[config.mk]
export PLATFORM = asap7
export DESIGN_NAME = reel_spin_controller_flat
export DESIGN_NICKNAME = d
export VERILOG_FILES = /design/src/rtl/reel_pkg.sv /design/src/rtl/reel_spin_controller_if.sv /design/src/rtl/reel_match_classifier.sv /design/src/rtl/reel_spin_controller.sv /design/src/flat_wrapper.sv
export SDC_FILE = /design/constraint.sdc
export NUM_CORES = 1
export LEC_CHECK = 0
export BUFFER_PORTS_ARGS = -buffer_cell BUFx2_ASAP7_75t_R
export CAP_MARGIN = 10
export CORE_MARGIN = 1.5
export CORE_UTILIZATION = 55
export CORNER = TC
export CTS_BUF_LIST = BUFx2_ASAP7_75t_R
export CTS_CLUSTER_DIAMETER = 30
export DETAILED_ROUTE_END_ITERATION = 10
export PLACE_DENSITY = 0.82
export SYNTH_ARGS = -nofsm -noshare
export SYNTH_HDL_FRONTEND = slang
export SYNTH_SLANG_ARGS = --single-unit
[constraint.sdc]
# times in ps, capacitances in fF
create_clock -name clk -period 781 [get_ports clk]
set_input_delay 156.2 -clock clk [delete_from_list [all_inputs] [get_ports clk]]
set_output_delay 156.2 -clock clk [all_outputs]
set_load 2 [all_outputs]
[src/rtl/reel_pkg.sv]
// Shared types and constants for the four-reel spin controller.
// Holds the FSM state encoding, win codes and payout table.
package reel_pkg;

    localparam int CREDIT_W = 8;

    typedef enum logic [2:0] {
        IDLE,
        SPIN,
        SETTLE,
        EVAL,
        PAYOUT
    } state_t;

    localparam logic [2:0] WIN_NONE     = 3'd0;
    localparam logic [2:0] WIN_PAIR     = 3'd1;
    localparam logic [2:0] WIN_TWO_PAIR = 3'd2;
    localparam logic [2:0] WIN_THREE    = 3'd3;
    localparam logic [2:0] WIN_FOUR     = 3'd4;

    localparam logic [CREDIT_W-1:0] PAY_NONE     = 8'd0;
    localparam logic [CREDIT_W-1:0] PAY_PAIR     = 8'd2;
    localparam logic [CREDIT_W-1:0] PAY_TWO_PAIR = 8'd5;
    localparam logic [CREDIT_W-1:0] PAY_THREE    = 8'd10;
    localparam logic [CREDIT_W-1:0] PAY_FOUR     = 8'd50;

    typedef struct packed {
        logic [2:0]          code;
        logic [CREDIT_W-1:0] pay;
    } match_t;

endpackage

[src/rtl/reel_spin_controller_if.sv]
// Link between the spin controller and the four-reel generator.
// The controller drives the stop level and reads the reel digits.
interface reel_spin_controller_if;

    logic       stop_int;
    logic [3:0] rand_num1;
    logic [3:0] rand_num2;
    logic [3:0] rand_num3;
    logic [3:0] rand_num4;

    modport master (
        output stop_int,
        input  rand_num1,
        input  rand_num2,
        input  rand_num3,
        input  rand_num4
    );

    modport slave (
        input  stop_int,
        output rand_num1,
        output rand_num2,
        output rand_num3,
        output rand_num4
    );

endinterface

[src/rtl/reel_match_classifier.sv]
// Combinational scoring of four reel digits into win code and payout.
// Equal-pair count over the 6 comparisons is unique per pattern.
module reel_match_classifier
    import reel_pkg::*;
(
    input  logic [3:0] d1,
    input  logic [3:0] d2,
    input  logic [3:0] d3,
    input  logic [3:0] d4,
    output match_t     match
);

    logic [2:0] pairs;

    assign pairs = 3'(d1 == d2) + 3'(d1 == d3) + 3'(d1 == d4)
                 + 3'(d2 == d3) + 3'(d2 == d4) + 3'(d3 == d4);

    always_comb begin
        match = '{code: WIN_NONE, pay: PAY_NONE};
        unique case (1'b1)
            (pairs == 3'd6): match = '{code: WIN_FOUR,     pay: PAY_FOUR};
            (pairs == 3'd3): match = '{code: WIN_THREE,    pay: PAY_THREE};
            (pairs == 3'd2): match = '{code: WIN_TWO_PAIR, pay: PAY_TWO_PAIR};
            (pairs == 3'd1): match = '{code: WIN_PAIR,     pay: PAY_PAIR};
            default:         match = '{code: WIN_NONE,     pay: PAY_NONE};
        endcase
    end

endmodule

[src/rtl/reel_spin_controller.sv]
// Spin/stop/settle sequencing for the four-reel generator.
// Captures the settled digits, scores them and updates credits.
module reel_spin_controller
    import reel_pkg::*;
#(
    parameter int BET             = 1,
    parameter int INIT_CREDITS    = 20,
    parameter int MIN_SPIN_CYCLES = 64,
    parameter int MAX_SPIN_CYCLES = 2**26,
    parameter int SETTLE_CYCLES   = 410
) (
    input  logic                  clk,
    input  logic                  reset,
    input  logic                  spin_btn,
    input  logic                  stop_btn,
    reel_spin_controller_if.master gen,
    output logic [CREDIT_W-1:0]   credits,
    output logic [CREDIT_W-1:0]   payout,
    output logic [2:0]            win_code,
    output logic                  result_valid,
    output logic                  no_credit,
    output logic                  busy
);

    localparam int CNT_MAX = (MAX_SPIN_CYCLES > SETTLE_CYCLES) ?
                             MAX_SPIN_CYCLES : SETTLE_CYCLES;
    localparam int CNT_W   = $clog2(CNT_MAX + 1);

    state_t          state;
    state_t          state_nxt;
    logic [CNT_W-1:0] cnt;
    logic [3:0]      cap1, cap2, cap3, cap4;
    match_t          match;
    logic            can_pay;
    logic            stop_ok;
    logic            spin_done;
    logic            settle_done;
    logic [CREDIT_W:0] sum;

    assign can_pay     = credits >= CREDIT_W'(BET);
    assign stop_ok     = stop_btn && (cnt >= CNT_W'(MIN_SPIN_CYCLES));
    assign spin_done   = cnt == CNT_W'(MAX_SPIN_CYCLES - 1);
    assign settle_done = cnt == CNT_W'(SETTLE_CYCLES - 1);
    assign sum         = {1'b0, credits} + {1'b0, match.pay};

    reel_match_classifier u_classifier (
        .d1    (cap1),
        .d2    (cap2),
        .d3    (cap3),
        .d4    (cap4),
        .match (match)
    );

    always_ff @(posedge clk) begin
        if (!reset) state <= IDLE;
        else        state <= state_nxt;
    end

    always_comb begin
        state_nxt = state;
        unique case (state)
            IDLE:    if (spin_btn && can_pay) state_nxt = SPIN;
            SPIN:    if (stop_ok || spin_done) state_nxt = SETTLE;
            SETTLE:  if (settle_done) state_nxt = EVAL;
            EVAL:    state_nxt = PAYOUT;
            PAYOUT:  state_nxt = IDLE;
            default: state_nxt = IDLE;
        endcase
    end

    always_comb begin
        gen.stop_int = (state != SPIN);
        busy         = (state != IDLE);
    end

    // Counter restarts on every state change so SPIN and SETTLE both start at 0.
    always_ff @(posedge clk) begin
        if (!reset) begin
            cnt          <= '0;
            credits      <= CREDIT_W'(INIT_CREDITS);
            payout       <= '0;
            win_code     <= WIN_NONE;
            result_valid <= 1'b0;
            no_credit    <= 1'b0;
            cap1         <= '0;
            cap2         <= '0;
            cap3         <= '0;
            cap4         <= '0;
        end else begin
            result_valid <= 1'b0;
            no_credit    <= 1'b0;
            if (state == IDLE || state_nxt != state) cnt <= '0;
            else                                     cnt <= cnt + 1'b1;
            if (state == IDLE && spin_btn) begin
                if (can_pay) credits <= credits - CREDIT_W'(BET);
                else         no_credit <= 1'b1;
            end
            if (state == EVAL) begin
                cap1 <= gen.rand_num1;
                cap2 <= gen.rand_num2;
                cap3 <= gen.rand_num3;
                cap4 <= gen.rand_num4;
            end
            if (state == PAYOUT) begin
                credits      <= sum[CREDIT_W] ? '1 : sum[CREDIT_W-1:0];
                payout       <= match.pay;
                win_code     <= match.code;
                result_valid <= 1'b1;
            end
        end
    end

endmodule

[src/flat_wrapper.sv]
// flat-port wrapper written by rule: the top's interface ports become plain ports
module reel_spin_controller_flat import reel_pkg::*;
#(
    parameter int BET             = 1,
    parameter int INIT_CREDITS    = 20,
    parameter int MIN_SPIN_CYCLES = 64,
    parameter int MAX_SPIN_CYCLES = 2**26,
    parameter int SETTLE_CYCLES   = 410
)
  (clk, reset, spin_btn, stop_btn, credits, payout, win_code, result_valid, no_credit, busy, gen_stop_int, gen_rand_num1, gen_rand_num2, gen_rand_num3, gen_rand_num4);
  reel_spin_controller_if gen_i ();
  input  logic clk;
  input  logic reset;
  input  logic spin_btn;
  input  logic stop_btn;
  output logic [CREDIT_W-1:0] credits;
  output logic [CREDIT_W-1:0] payout;
  output logic [2:0] win_code;
  output logic result_valid;
  output logic no_credit;
  output logic busy;
  output wire logic [$bits(gen_i.stop_int)-1:0] gen_stop_int;
  input wire logic [$bits(gen_i.rand_num1)-1:0] gen_rand_num1;
  input wire logic [$bits(gen_i.rand_num2)-1:0] gen_rand_num2;
  input wire logic [$bits(gen_i.rand_num3)-1:0] gen_rand_num3;
  input wire logic [$bits(gen_i.rand_num4)-1:0] gen_rand_num4;
  assign gen_stop_int = gen_i.stop_int;
  assign gen_i.rand_num1 = gen_rand_num1;
  assign gen_i.rand_num2 = gen_rand_num2;
  assign gen_i.rand_num3 = gen_rand_num3;
  assign gen_i.rand_num4 = gen_rand_num4;
  reel_spin_controller #(.BET(BET), .INIT_CREDITS(INIT_CREDITS), .MIN_SPIN_CYCLES(MIN_SPIN_CYCLES), .MAX_SPIN_CYCLES(MAX_SPIN_CYCLES), .SETTLE_CYCLES(SETTLE_CYCLES)) u_core (.clk(clk), .reset(reset), .spin_btn(spin_btn), .stop_btn(stop_btn), .gen(gen_i), .credits(credits), .payout(payout), .win_code(win_code), .result_valid(result_valid), .no_credit(no_credit), .busy(busy));
endmodule
# After elaboration in Yosys (flattened, before gate mapping)
# Index checks and enable logic that the tools add are counted.
totals:
  ff_bits: 67
  wordCells: 63
op_classes:
  addsub: 8
  order_cmp: 2
  eq_ne: 18
  mux: 11
  bitwise_logic: 1
  reduce_logical: 12
op_table:
  columns: ["op", "n"]
  rows:
  - ["11-bit case mux with 4 select lines", 1]
  - ["8-bit 2-to-1 mux", 4]
  - ["27-bit by 1-bit adder with 27-bit output (second input constant)", 1]
  - ["27-bit by 26-bit equality test with 1-bit output (second input constant)", 1]
  - ["27-bit by 9-bit equality test with 1-bit output (second input constant)", 1]
  - ["27-bit by 7-bit >= comparator with 1-bit output (second input constant)", 1]
  - ["4-bit equality test", 6]
  - ["3-bit by 2-bit equality test with 1-bit output (second input constant)", 4]
  - ["3-bit case mux with 4 select lines", 1]
  - ["3-bit by 1-bit adder with 3-bit output", 3]
  - ["8-bit by 8-bit adder with 9-bit output", 1]
  - ["3-bit 2-to-1 mux", 3]
  - ["8-bit by 1-bit >= comparator with 1-bit output (second input constant)", 1]
  - ["8-bit by 1-bit subtractor with 8-bit output (second input constant)", 1]
  - ["3-bit by 1-bit equality test with 1-bit output (second input constant)", 2]
  - ["3-bit equality test (second input constant)", 2]
  - ["2-bit AND reduction", 2]
  - ["2-bit nonzero test", 2]
  - ["2-bit by 1-bit adder with 3-bit output", 1]
  - ["1-bit logical AND", 3]
  - ["3-bit zero test", 1]
  - ["3-bit by 1-bit inequality test with 1-bit output (second input constant)", 1]
  - ["3-bit inequality test", 1]
  - ["3-bit nonzero test", 1]
  - ["5 further kinds", 7]

# Logic depth before layout (Yosys ltp)
# Gate-level depths: netlist of the first run.
logic_depth:
  ltp_word: 11
  depth_mapped: 22
  mapped_depth_nobuf: 20

# By module
# From an unflattened synthesis of the first run, not the netlist that was laid out.
hier_totals:
  hier_cells: 440
  hier_area_um2: 57.358
by_module_without_submodules:
  columns: ["module", "instances", "cells_each", "area_per_inst_um2"]
  rows:
  - ["reel_spin_controller", 1, 389, 50.622]
  - ["reel_match_classifier", 1, 51, 6.736]

# Worst setup path before layout of the first run
# OpenSTA, ideal clock, no wires.
synth_path:
  path_type: "reg-to-reg"
  from: "register u_core.cap1[1]"
  to: "register u_core.credits[4]"
  arrival_ps: 718.8
  required_time_ps: 760.6
  path_slack_ps: 41.7
  path_stages_with_launch: 23
  n_path_buf: 2
  synth_period_minus_slack_ps: 739.3
  path_cell_list: "DFFHQNx1 > XNOR2x2 > AND4x1 > BUFx2 > XNOR2x2 > AND2x2 > FAx1 > INVx1 > OR2x2 > AOI211x1 > AO21x1 > NAND2x1 > FAx1 > NAND2x1 > OR5x1 > AOI211x1 > AOI211x1 > OA31x2 > OA21x2 > BUFx2 > NAND2x1 > AO21x1 > AO221x1"
synth_between:
  elab_chain_cells: 11
  word_cells_on_any_way: 16
  cone_classes: "6 x add/sub; 7 x eq/ne; 3 x mux"
synth_lines:
  columns: ["item", "line", "source"]
  rows:
  - ["start: declaration", "reel_spin_controller.sv:32", "logic [3:0] cap1, cap2, cap3, cap4;"]
  - ["start signal: assignment", "reel_spin_controller.sv:99", "cap1 <= gen.rand_num1;"]
  - ["4-bit equality test", "reel_match_classifier.sv:15", "assign pairs = 3'(d1 == d2) + 3'(d1 == d3) + 3'(d1 == d4)"]
  - ["1-bit by 1-bit adder with 2-bit output", "reel_match_classifier.sv:15", null]
  - ["2-bit by 1-bit adder with 3-bit output (*)", "reel_match_classifier.sv:15", null]
  - ["3-bit by 1-bit adder with 3-bit output (*) (3 in a row)", "reel_match_classifier.sv:16", "+ 3'(d2 == d3) + 3'(d2 == d4) + 3'(d3 == d4);"]
  - ["3-bit by 1-bit equality test with 1-bit output (tied with other cells)", "reel_match_classifier.sv:24", "(pairs == 3'd1): match = '{code: WIN_PAIR, pay: PAY_PAIR};"]
  - ["11-bit case mux with 4 select lines (*)", "reel_match_classifier.sv:20", "unique case (1'b1)"]
  - ["8-bit by 8-bit adder with 9-bit output (*)", "reel_spin_controller.sv:44", "assign sum = {1'b0, credits} + {1'b0, match.pay};"]
  - ["8-bit 2-to-1 mux (*)", "reel_spin_controller.sv:105", "credits <= sum[CREDIT_W] ? '1 : sum[CREDIT_W-1:0];"]
  - ["8-bit 2-to-1 mux (*)", "reel_spin_controller.sv:104", "if (state == PAYOUT) begin"]
  - ["end signal: assignment", "reel_spin_controller.sv:80", "credits <= CREDIT_W'(INIT_CREDITS);"]
  - ["end signal: assignment", "reel_spin_controller.sv:95", "if (can_pay) credits <= credits - CREDIT_W'(BET);"]
  - ["end signal: assignment", "reel_spin_controller.sv:105", null]
  - ["end: declaration", "reel_spin_controller.sv:17", "output logic [CREDIT_W-1:0] credits,"]
# Mark *: on every way between the ends. The rest lies on a longest branch, timed or not.
# A chain may end at the register's enable or synchronous reset.

# Worst setup path after layout of the first run
# Ends and elaborated chain as after synthesis.

==> impl_metrics.ini, run 1 <==
[pwr]
p_per_area_mw_per_mm2 = 2870
clockPowerShare_pct = 31.7
max-vdd-ir-drop_mv = 0.923
p_comb_share_pct = 10.1
leakage_nw = 57.9
p_int_mw = 0.118
p_seq_share_pct = 58.2
switching_share_pct = 28.7
p_sw_mw = 0.0475

[outcome]
status = completed

[final_layout]
syn_to_final_growth_pct = 8.87
drive_gt1_share_pct = 42.8
antenna_cells = 0
instances_no_fill = 505
fin_nets = 452
n_fill_cell = 477

[critical_path]
r2r_setup_slack_ps = 43
crit_required_ps = 832
critPathMaxFanout = 9
r2r-start = u_core.cap1[1]
worst_r2r_path_depth = 20
crit_type = reg -> reg
worstPathArrival_ps = 789
startpoint_type = flop
end_kind = flop
reg2reg_to = u_core.credits[4]

[yosys]
synthTopCellsByCount = DFFHQNx1 (62), NAND2x1 (46), INVx1 (30)
yosysTopAreaCell = DFFHQNx1
synth_top_area_share_pct = 34.2
async_flop_share_pct = 0
postSynthAreaPerCell_um2 = 0.134
synth_flop_cell = DFFHQNx1
yosysUniqueCellTypes = 32
synthesis.area_um2 = 52.9
synthMostInstantiatedCell = DFFHQNx1
synth_cells = 396
ys_seq_elements = 62
yosys-top-cells-area = DFFHQNx1 (34%), NAND2x1 (7.6%), XNOR2x2 (6.4%)
yosys_warnings = 1
seq_area_frac_synth_pct = 34.2

[clocking]
cts_made_buffers = 9
insertion_delay_ps = 65
cts_resized = 0
ctsHoldBuffers = 0
clockBufferDepth = 2
ctsRootBufferMaster = BUFx2
cts.sinks = 62
clkTransAtPathRegs_ps = 36
h-tree-depth = 3
cts_tree = built
cts_setup_buffers = 0

[timing]
period_share_pct = 94.5
fin_tns_setup_ps = 0
relSlewSlack_pct = 32.1
grt_setup_unrepaired = false
min_period_ps = 738
clock_skew_ps = 7.10
setup_violations = 0
drv_slew = 0
hold_violations = 0
tightest_slew_ps = 217
max_freq_mhz = 1350

[global_routing]
grt_pass1_vias = 3337
grt_pass1_wl_um = 1530
grt_use_total_pct = 7.03
grt_max_degree = 34
overflow = 0

[job]
cap_violations = 0

[routing]
first_pass_iters = 4
routed_wl_um = 923
remaining_drc_errors = 0
dr.first_iter.drc_count = 103
wl_m4_um = 79
ant_nets = 0
drt-m2-wl_um = 365
m3_length_um = 456
route.vias.total = 3577
wire_per_inst_um = 1.83
viasPerCell = 7.08

[place]
dp_cells = 489
hpwlAfterDp_um = 688
routabilityCongestion = 0.533
port_buffers = 40

[worst_hold_path]
hold_start = u_core.cnt[20]
worstHoldPathType = reg -> reg
hold_depth = 2
worstHoldEndpoint = u_core.cnt[20]

[die]
ioPinCount = 43
die_area_um2 = 164
die_y_um = 12.8
die_w_um = 12.8
rows = 35
coreArea_um2 = 92.4
start_util_pct = 57.3
area by class of cell:
class / instances / area, um2 / share of cell area (%)
Tap cell: 70 / 2.04 / 3.54
Clock inverter: 7 / 0.510 / 0.886
Clock buffer: 9 / 0.656 / 1.14
Sequential cell: 62 / 18.1 / 31.4
Multi-Input combinational cell: 281 / 31.7 / 54.9
Timing Repair Buffer: 44 / 3.27 / 5.67
Inverter: 30 / 1.31 / 2.28
Tie cell: 2 / 0.0875 / 0.152
metal layers:
metal	vias up	share of wire (%)	global-route usage (%)
M1	1439	-	-
M2	1924	40	15.8
M3	179	49	14.0
M4	35	8.6	2.71
M5	0	2.3	1.72
M6	0	0	0
M7	-	0	0
metrics by stage:
step | util [%] | setup slack, ps | area (um2) | power (mW) | hold slack (ps)
3_3_place_gp | 61.1 | 62.6 | 56.4 | 0.117 | 69.3
5_1_grt | 62.4 | 11.2 | 57.6 | 0.170 | 70.5
2_1_floorplan | - | 41.7 | 53.0 | 0.114 | 66.4
6_report | 62.4 | 42.9 | 57.6 | 0.165 | 68.8
3_5_place_dp | 61.1 | 46.2 | 56.4 | 0.117 | 69.4
4_1_cts | 62.4 | 43.3 | 57.6 | 0.166 | 68.0
flip-flops by register name, summed over array words and instances (netlist names):
name,count
u_core.no_credit,1
u_core.credits,8
u_core.payout,4
u_core.cnt,27
u_core.result_valid,1
u_core.state,3
u_core.win_code,2
u_core.cap3,4
u_core.cap1,4
u_core.cap2,4
u_core.cap4,4
worst max-delay path by stage:
stage | depth (start not counted) | slack [ps] | end | startpoint
global placement | 20 | 63 | u_core.credits[4] | u_core.cap1[1]
detailed placement | 20 | 46 | u_core.credits[4] | u_core.cap1[3]
CTS | 20 | 43 | u_core.credits[3] | u_core.cap1[1]
global route | 20 | 11 | u_core.credits[4] | u_core.cap1[1]
floorplan | 22 | 42 | u_core.credits[4] | u_core.cap1[1]
finish | 20 | 43 | u_core.credits[4] | u_core.cap1[1]
kinds of logic after synthesis:
| group | after synthesis | synth area share (%) |
|---|---|---|
| xor gates and xnor gates | 42 | 12.7 |
| buffers and inverters | 52 | 5.92 |
| DFF | 62 | 34.2 |
| and+or+nand+nor | 158 | 28.2 |
| other | 1 | 0.0827 |
| AOI/OAI and AO/OA | 79 | 18.1 |
| adders and majority gates | 2 | 0.772 |
power by group through the flow:
stage | clock network [mW] | registers, mW | logic, mW
3_3_place_gp | 0 | 0.100 | 0.0166
5_1_grt | 0.0559 | 0.0962 | 0.0175
2_1_floorplan | 0 | 0.0999 | 0.0140
3_5_place_dp | 0 | 0.100 | 0.0168
4_1_cts | 0.0529 | 0.0961 | 0.0168
6_report | 0.0524 | 0.0961 | 0.0167
critical path: stages, from the launching register on:
cell and delay, ps:
DFFHQNx1 78, XNOR2x2 37, AND4x1 64, XNOR2x2 48
AND2x2 22, FAx1 48, INVx1 27, OR2x2 30
AOI211x1 19, AO21x1 42, NAND2x1 19, FAx1 49
NAND2x1 16, OR5x1 50, AOI211x1 18, AOI211x1 17
OA31x2 33, OA21x2 38, NAND2x1 21, AO21x1 21
AO221x1 27
cells in the final DEF, fill, tap and decap left out, drive strengths merged:
cell / n
AND2: 13
AND3: 35
AND4: 11
AND5: 3
AO21: 12
AO211: 1
AO22: 3
AO221: 4
AOI21: 6
AOI211: 6
AOI221: 1
BUF: 53
DFFHQN: 62
FA: 2
INV: 37
NAND2: 46
NAND3: 1
NOR2: 6
OA21: 15
OA211: 23
OA31: 2
OAI21: 6
OR2: 15
OR3: 14
OR4: 8
OR5: 6
TIELO: 2
XNOR2: 21
XOR2: 21
Power figures use the tool's default switching activity.
==> run 2: changes to the inputs <==
- clock period: 781 -> 690 ps (I/O delays scaled with it)
==> impl_metrics.ini, run 2 (synthesis results as in run 1) <==
[outcome]
status = completed

[die]
rows = 35
die_w_um = 12.8
die_area_um2 = 164
ioPinCount = 43
start_util_pct = 57.3
die_y_um = 12.8
coreArea_um2 = 92.4

[timing]
setup_violations = 0
fin_tns_setup_ps = 0
period_share_pct = 95.8
relSlewSlack_pct = 36.7
clock_skew_ps = 6.92
drv_slew = 0
whs_ps = 65.2
max_freq_mhz = 1510
hold_violations = 0
grt_setup_unrepaired = false
tightest_slew_ps = 202
min_period_ps = 661

[clocking]
h-tree-depth = 3
cts_tree = built
cts.sinks = 62
clkTransAtPathRegs_ps = 34
cts_made_buffers = 9
cts_setup_buffers = 0
ctsHoldBuffers = 0
cts_resized = 0
insertion_delay_ps = 64
ctsRootBufferMaster = BUFx2
clockBufferDepth = 2

[worst_hold_path]
hold_depth = 1
worstHoldEndpoint = u_core.state[1]
worstHoldPathType = reg -> reg
hold_start = u_core.state[2]

[critical_path]
worstPathArrival_ps = 709
critPathMaxFanout = 8
crit_type = reg -> reg
r2r_setup_slack_ps = 29
reg2reg_to = u_core.credits[3]
r2r-start = u_core.cap1[1]
end_kind = flop
crit_required_ps = 738
worstPathCellList = XNOR2x2 -> AND4x1 -> XNOR2x2 -> AND2x4 -> FAx1 -> INVx1 -> OR2x2 -> AOI211x1 -> AO21x2 -> NAND2x1 -> FAx1 -> NAND2x1 -> OR5x1 -> AOI211x1 -> AOI211x1 -> OA31x2 -> OA21x2 -> AO22x1 -> AO21x1 -> AOI21x1
cp_slowest_stage_delay_ps = 77
worst_r2r_path_depth = 20
crit_path_frequent_cell = AOI211x1
startpoint_type = flop
crit_path_top_delay_cell = DFFHQNx1

[routing]
dr.first_iter.drc_count = 118
wire_per_inst_um = 1.76
route.vias.total = 3508
first_pass_iters = 4
viasPerCell = 6.92
ant_nets = 0
routed_wl_um = 892
remaining_drc_errors = 0

[job]
cap_violations = 0

[global_routing]
grt_pass1_vias = 3350
grt_max_degree = 34
overflow = 0
grt_use_total_pct = 6.86
grt_pass1_wl_um = 1500

[final_layout]
largestRegisters = u_core.cnt (27), u_core.credits (8)
largest_reg_flops = 27
syn_to_final_growth_pct = 9.23
antenna_cells = 0
instances_no_fill = 507
n_fill_cell = 491
final_common_cell = DFFHQNx1
fin_nets = 454
layout_common_cells = DFFHQNx1 (62), BUFx2 (50), NAND2x1 (46)
drive_gt1_share_pct = 43.2
regMostFlops = u_core.cnt

[place]
dp_cells = 491
routabilityCongestion = 0.526
port_buffers = 40
hpwlAfterDp_um = 687

[pwr]
leakage_nw = 58.4
p_total_mw = 0.184
p_per_area_mw_per_mm2 = 3180
max-vdd-ir-drop_mv = 1.09
==> run 2: cell type report <==
cell class                      count  area (um2)  area share, %
Multi-Input combinational cell    281        31.7           54.9
Sequential cell                    62        18.1           31.3
Timing Repair Buffer               46        3.44           5.95
Tap cell                           70        2.04           3.53
Inverter                           30        1.31           2.27
Clock buffer                       10       0.729           1.26
Clock inverter                      6       0.379          0.656
Tie cell                            2      0.0875          0.151
==> run 2: per-layer routing <==
layer	global-route usage, %	wire [um]
M7	0	0
M6	0	0
M5	2.11	23
M4	2.78	77
M3	13.7	441
M2	14.8	350
==> run 2: how the worst max path moves through the flow <==
stage,to,from,depth (start not counted),slack [ps]
6_report,u_core.credits[3],u_core.cap1[1],20,29
5_1_grt,u_core.credits[3],u_core.cap1[1],20,3
4_1_cts,u_core.credits[4],u_core.cap1[1],20,26
3_5_place_dp,u_core.credits[4],u_core.cap1[2],20,29
3_3_place_gp,u_core.credits[4],u_core.cap1[2],20,45
2_1_floorplan,u_core.credits[3],u_core.cap1[2],22,-10
==> run 2: power breakdown <==
| group | internal, mW | leakage (nW) | switching, mW | total [mW] |
|---|---|---|---|---|
| clock | 0.0170 | 1.04 | 0.0392 | 0.0563 |
| sequential | 0.107 | 13.6 | 0.00189 | 0.109 |
| combinational | 0.00952 | 43.8 | 0.00932 | 0.0189 |
| total | 0.133 | 58.4 | 0.0504 | 0.184 |
==> run 2: stage by stage <==
step,util (%),setup slack [ps],cell area [um2]
floorplan,-,-10.3,53.2
global placement,61.4,45.2,56.7
detailed placement,61.4,28.7,56.7
CTS,62.6,25.7,57.8
global route,62.6,3.19,57.8
finish,62.6,28.7,57.8
==> run 2: critical path: cells and delay by family (launching register included) <==
family          cells  cell delay (ps)
fa+ha+maj           2               97
simple gates        6              153
flops               1               77
xor+xnor            2               75
compound gates      9              214
buf+inv             1               26
==> run 3: changes to the inputs <==
--- a/config.mk
+++ b/config.mk
@@ -6,5 +6,5 @@
 export NUM_CORES = 1
 export LEC_CHECK = 0
-export BUFFER_PORTS_ARGS = -buffer_cell BUFx2_ASAP7_75t_R
+export BUFFER_PORTS_ARGS = -buffer_cell BUFx4_ASAP7_75t_R
 export CAP_MARGIN = 10
 export CORE_MARGIN = 1.5
==> constraint.sdc (replaced) <==
# times in ps, capacitances in fF
create_clock -name clk -period 690 [get_ports clk]
set_input_delay 103.5 -clock clk [delete_from_list [all_inputs] [get_ports clk]]
set_output_delay 103.5 -clock clk [all_outputs]
set_load 2 [all_outputs]
==> impl_metrics.ini, run 3 (synthesis results as in run 1) <==
[outcome]
status = completed

[routing]
route.vias.total = 3469
dr.first_iter.drc_count = 108
viasPerCell = 6.86
wire_per_inst_um = 1.77
remaining_drc_errors = 0
first_pass_iters = 4
ant_nets = 0
routed_wl_um = 898

[die]
rows = 35
start_util_pct = 57.3
die_w_um = 12.8
ioPinCount = 43
die_area_um2 = 164
die_y_um = 12.8
coreArea_um2 = 92.4

[pwr]
switching_share_pct = 25.9
leakage_nw = 61.2
p_per_area_mw_per_mm2 = 3130
p_comb_share_pct = 11.2
max-vdd-ir-drop_mv = 1.37
p_int_mw = 0.136
clockPowerShare_pct = 29.8
p_seq_share_pct = 59.1
p_sw_mw = 0.0477

[critical_path]
critPathMaxFanout = 8
cp-startpoint = u_core.cap1[2]
startpoint_type = flop
end_kind = flop
r2r-start = u_core.cap1[2]
crit_type = reg -> reg
worstPathArrival_ps = 715
crit_required_ps = 739

[timing]
clock_skew_ps = 5.44
hold_violations = 0
relSlewSlack_pct = 36.6
max_freq_mhz = 1500
min_period_ps = 666
fin_tns_setup_ps = 0
grt_setup_unrepaired = false
timing.final.ws_setup_ps = 23.9
setup_violations = 0
tightest_slew_ps = 203
period_share_pct = 96.5
drv_slew = 0

[place]
routabilityCongestion = 0.528
dp_slack_ps = 25.7
hpwlAfterDp_um = 688
port_buffers = 40

[final_layout]
drive_gt1_share_pct = 43.1
final_common_cell = DFFHQNx1
layout_common_cells = DFFHQNx1 (62), NAND2x1 (46), BUFx4 (40)
largestRegisters = u_core.cnt (27), u_core.credits (8)
antenna_cells = 0
fin_util_pct = 63.8
regMostFlops = u_core.cnt
largest_reg_flops = 27
syn_to_final_growth_pct = 11.3
fin_nets = 454

[clocking]
cts_made_buffers = 9
cts_resized = 0
ctsHoldBuffers = 0
clkTransAtPathRegs_ps = 32
cts_setup_buffers = 0
ctsRootBufferMaster = BUFx2
cts_tree = built
clockBufferDepth = 2
h-tree-depth = 3
insertion_delay_ps = 63
cts.sinks = 62

[global_routing]
grt_pass1_wl_um = 1490
grt_pass1_vias = 3281
overflow = 0
grt_use_total_pct = 6.80
grt_max_degree = 34

[worst_hold_path]
hold_start = u_core.cnt[22]
worstHoldPathType = reg -> reg

[job]
cap_violations = 0
==> run 3: cell types whose count changed in the layout (fill, tap and decap cells not counted), sizes merged <==
cell | before | now
BUF | 56 | 58
INV | 36 | 33
==> run 3: per-stage QoR <==
stage	hold slack (ps)	cell area (um2)	instances	power, mW
global route	69.4	58.9	506	0.189
floorplan	66.4	53.2	397	0.129
finish	68.3	58.9	506	0.184
CTS	68.5	58.9	506	0.185
global placement	69.0	57.9	491	0.134
detailed placement	68.9	57.9	491	0.134
==> run 3: layer usage <==
layer  global-route usage [%]  wire (um)
M6                          0          0
M3                       13.9        444
M5                       1.64         19
M4                       3.19         78
M2                       14.3        356
M7                          0          0
==> run 3: final timing paths <==
path | to | slack [ps] | cells past startpoint
setup / recovery | u_core.credits[4] | 24 | 20
hold / removal | u_core.cnt[22] | 68 | 2
setup reg to reg | u_core.credits[4] | 24 | 20
hold reg to reg | u_core.cnt[22] | 68 | 2
==> run 3: worst max-delay path, cell delays in order, from the launching register on <==
cell and delay, ps:
DFFHQNx1 76, XNOR2x2 38, AND4x1 36, XNOR2x2 38, AND2x4 19, FAx1 50
INVx1 27, OR2x2 29, AOI211x1 20, AO21x2 25, NAND2x1 12, FAx1 48
NAND2x1 16, OR5x1 42, AOI211x1 18, AOI211x1 14, OA31x2 32, OA21x2 39
NAND2x1 22, AO21x1 22, AO221x1 28
==> run 3: power by group through the flow <==
stage | Sequential (mW) | Clock, mW | Combinational, mW
floorplan | 0.113 | 0 | 0.0158
global placement | 0.114 | 0 | 0.0205
detailed placement | 0.114 | 0 | 0.0206
CTS | 0.109 | 0.0559 | 0.0207
global route | 0.109 | 0.0589 | 0.0215
finish | 0.109 | 0.0548 | 0.0206
==> run 3: final cells by class <==
type,instances,area [um2]
clock buffers,12,0.875
clock inverters,3,0.175
fillers,466,33.5
inverters,30,1.31
multi-input cells,281,31.7
flip-flops and latches,62,18.1
well taps,70,2.04
tie cells,2,0.0875
repair buffers,46,4.61
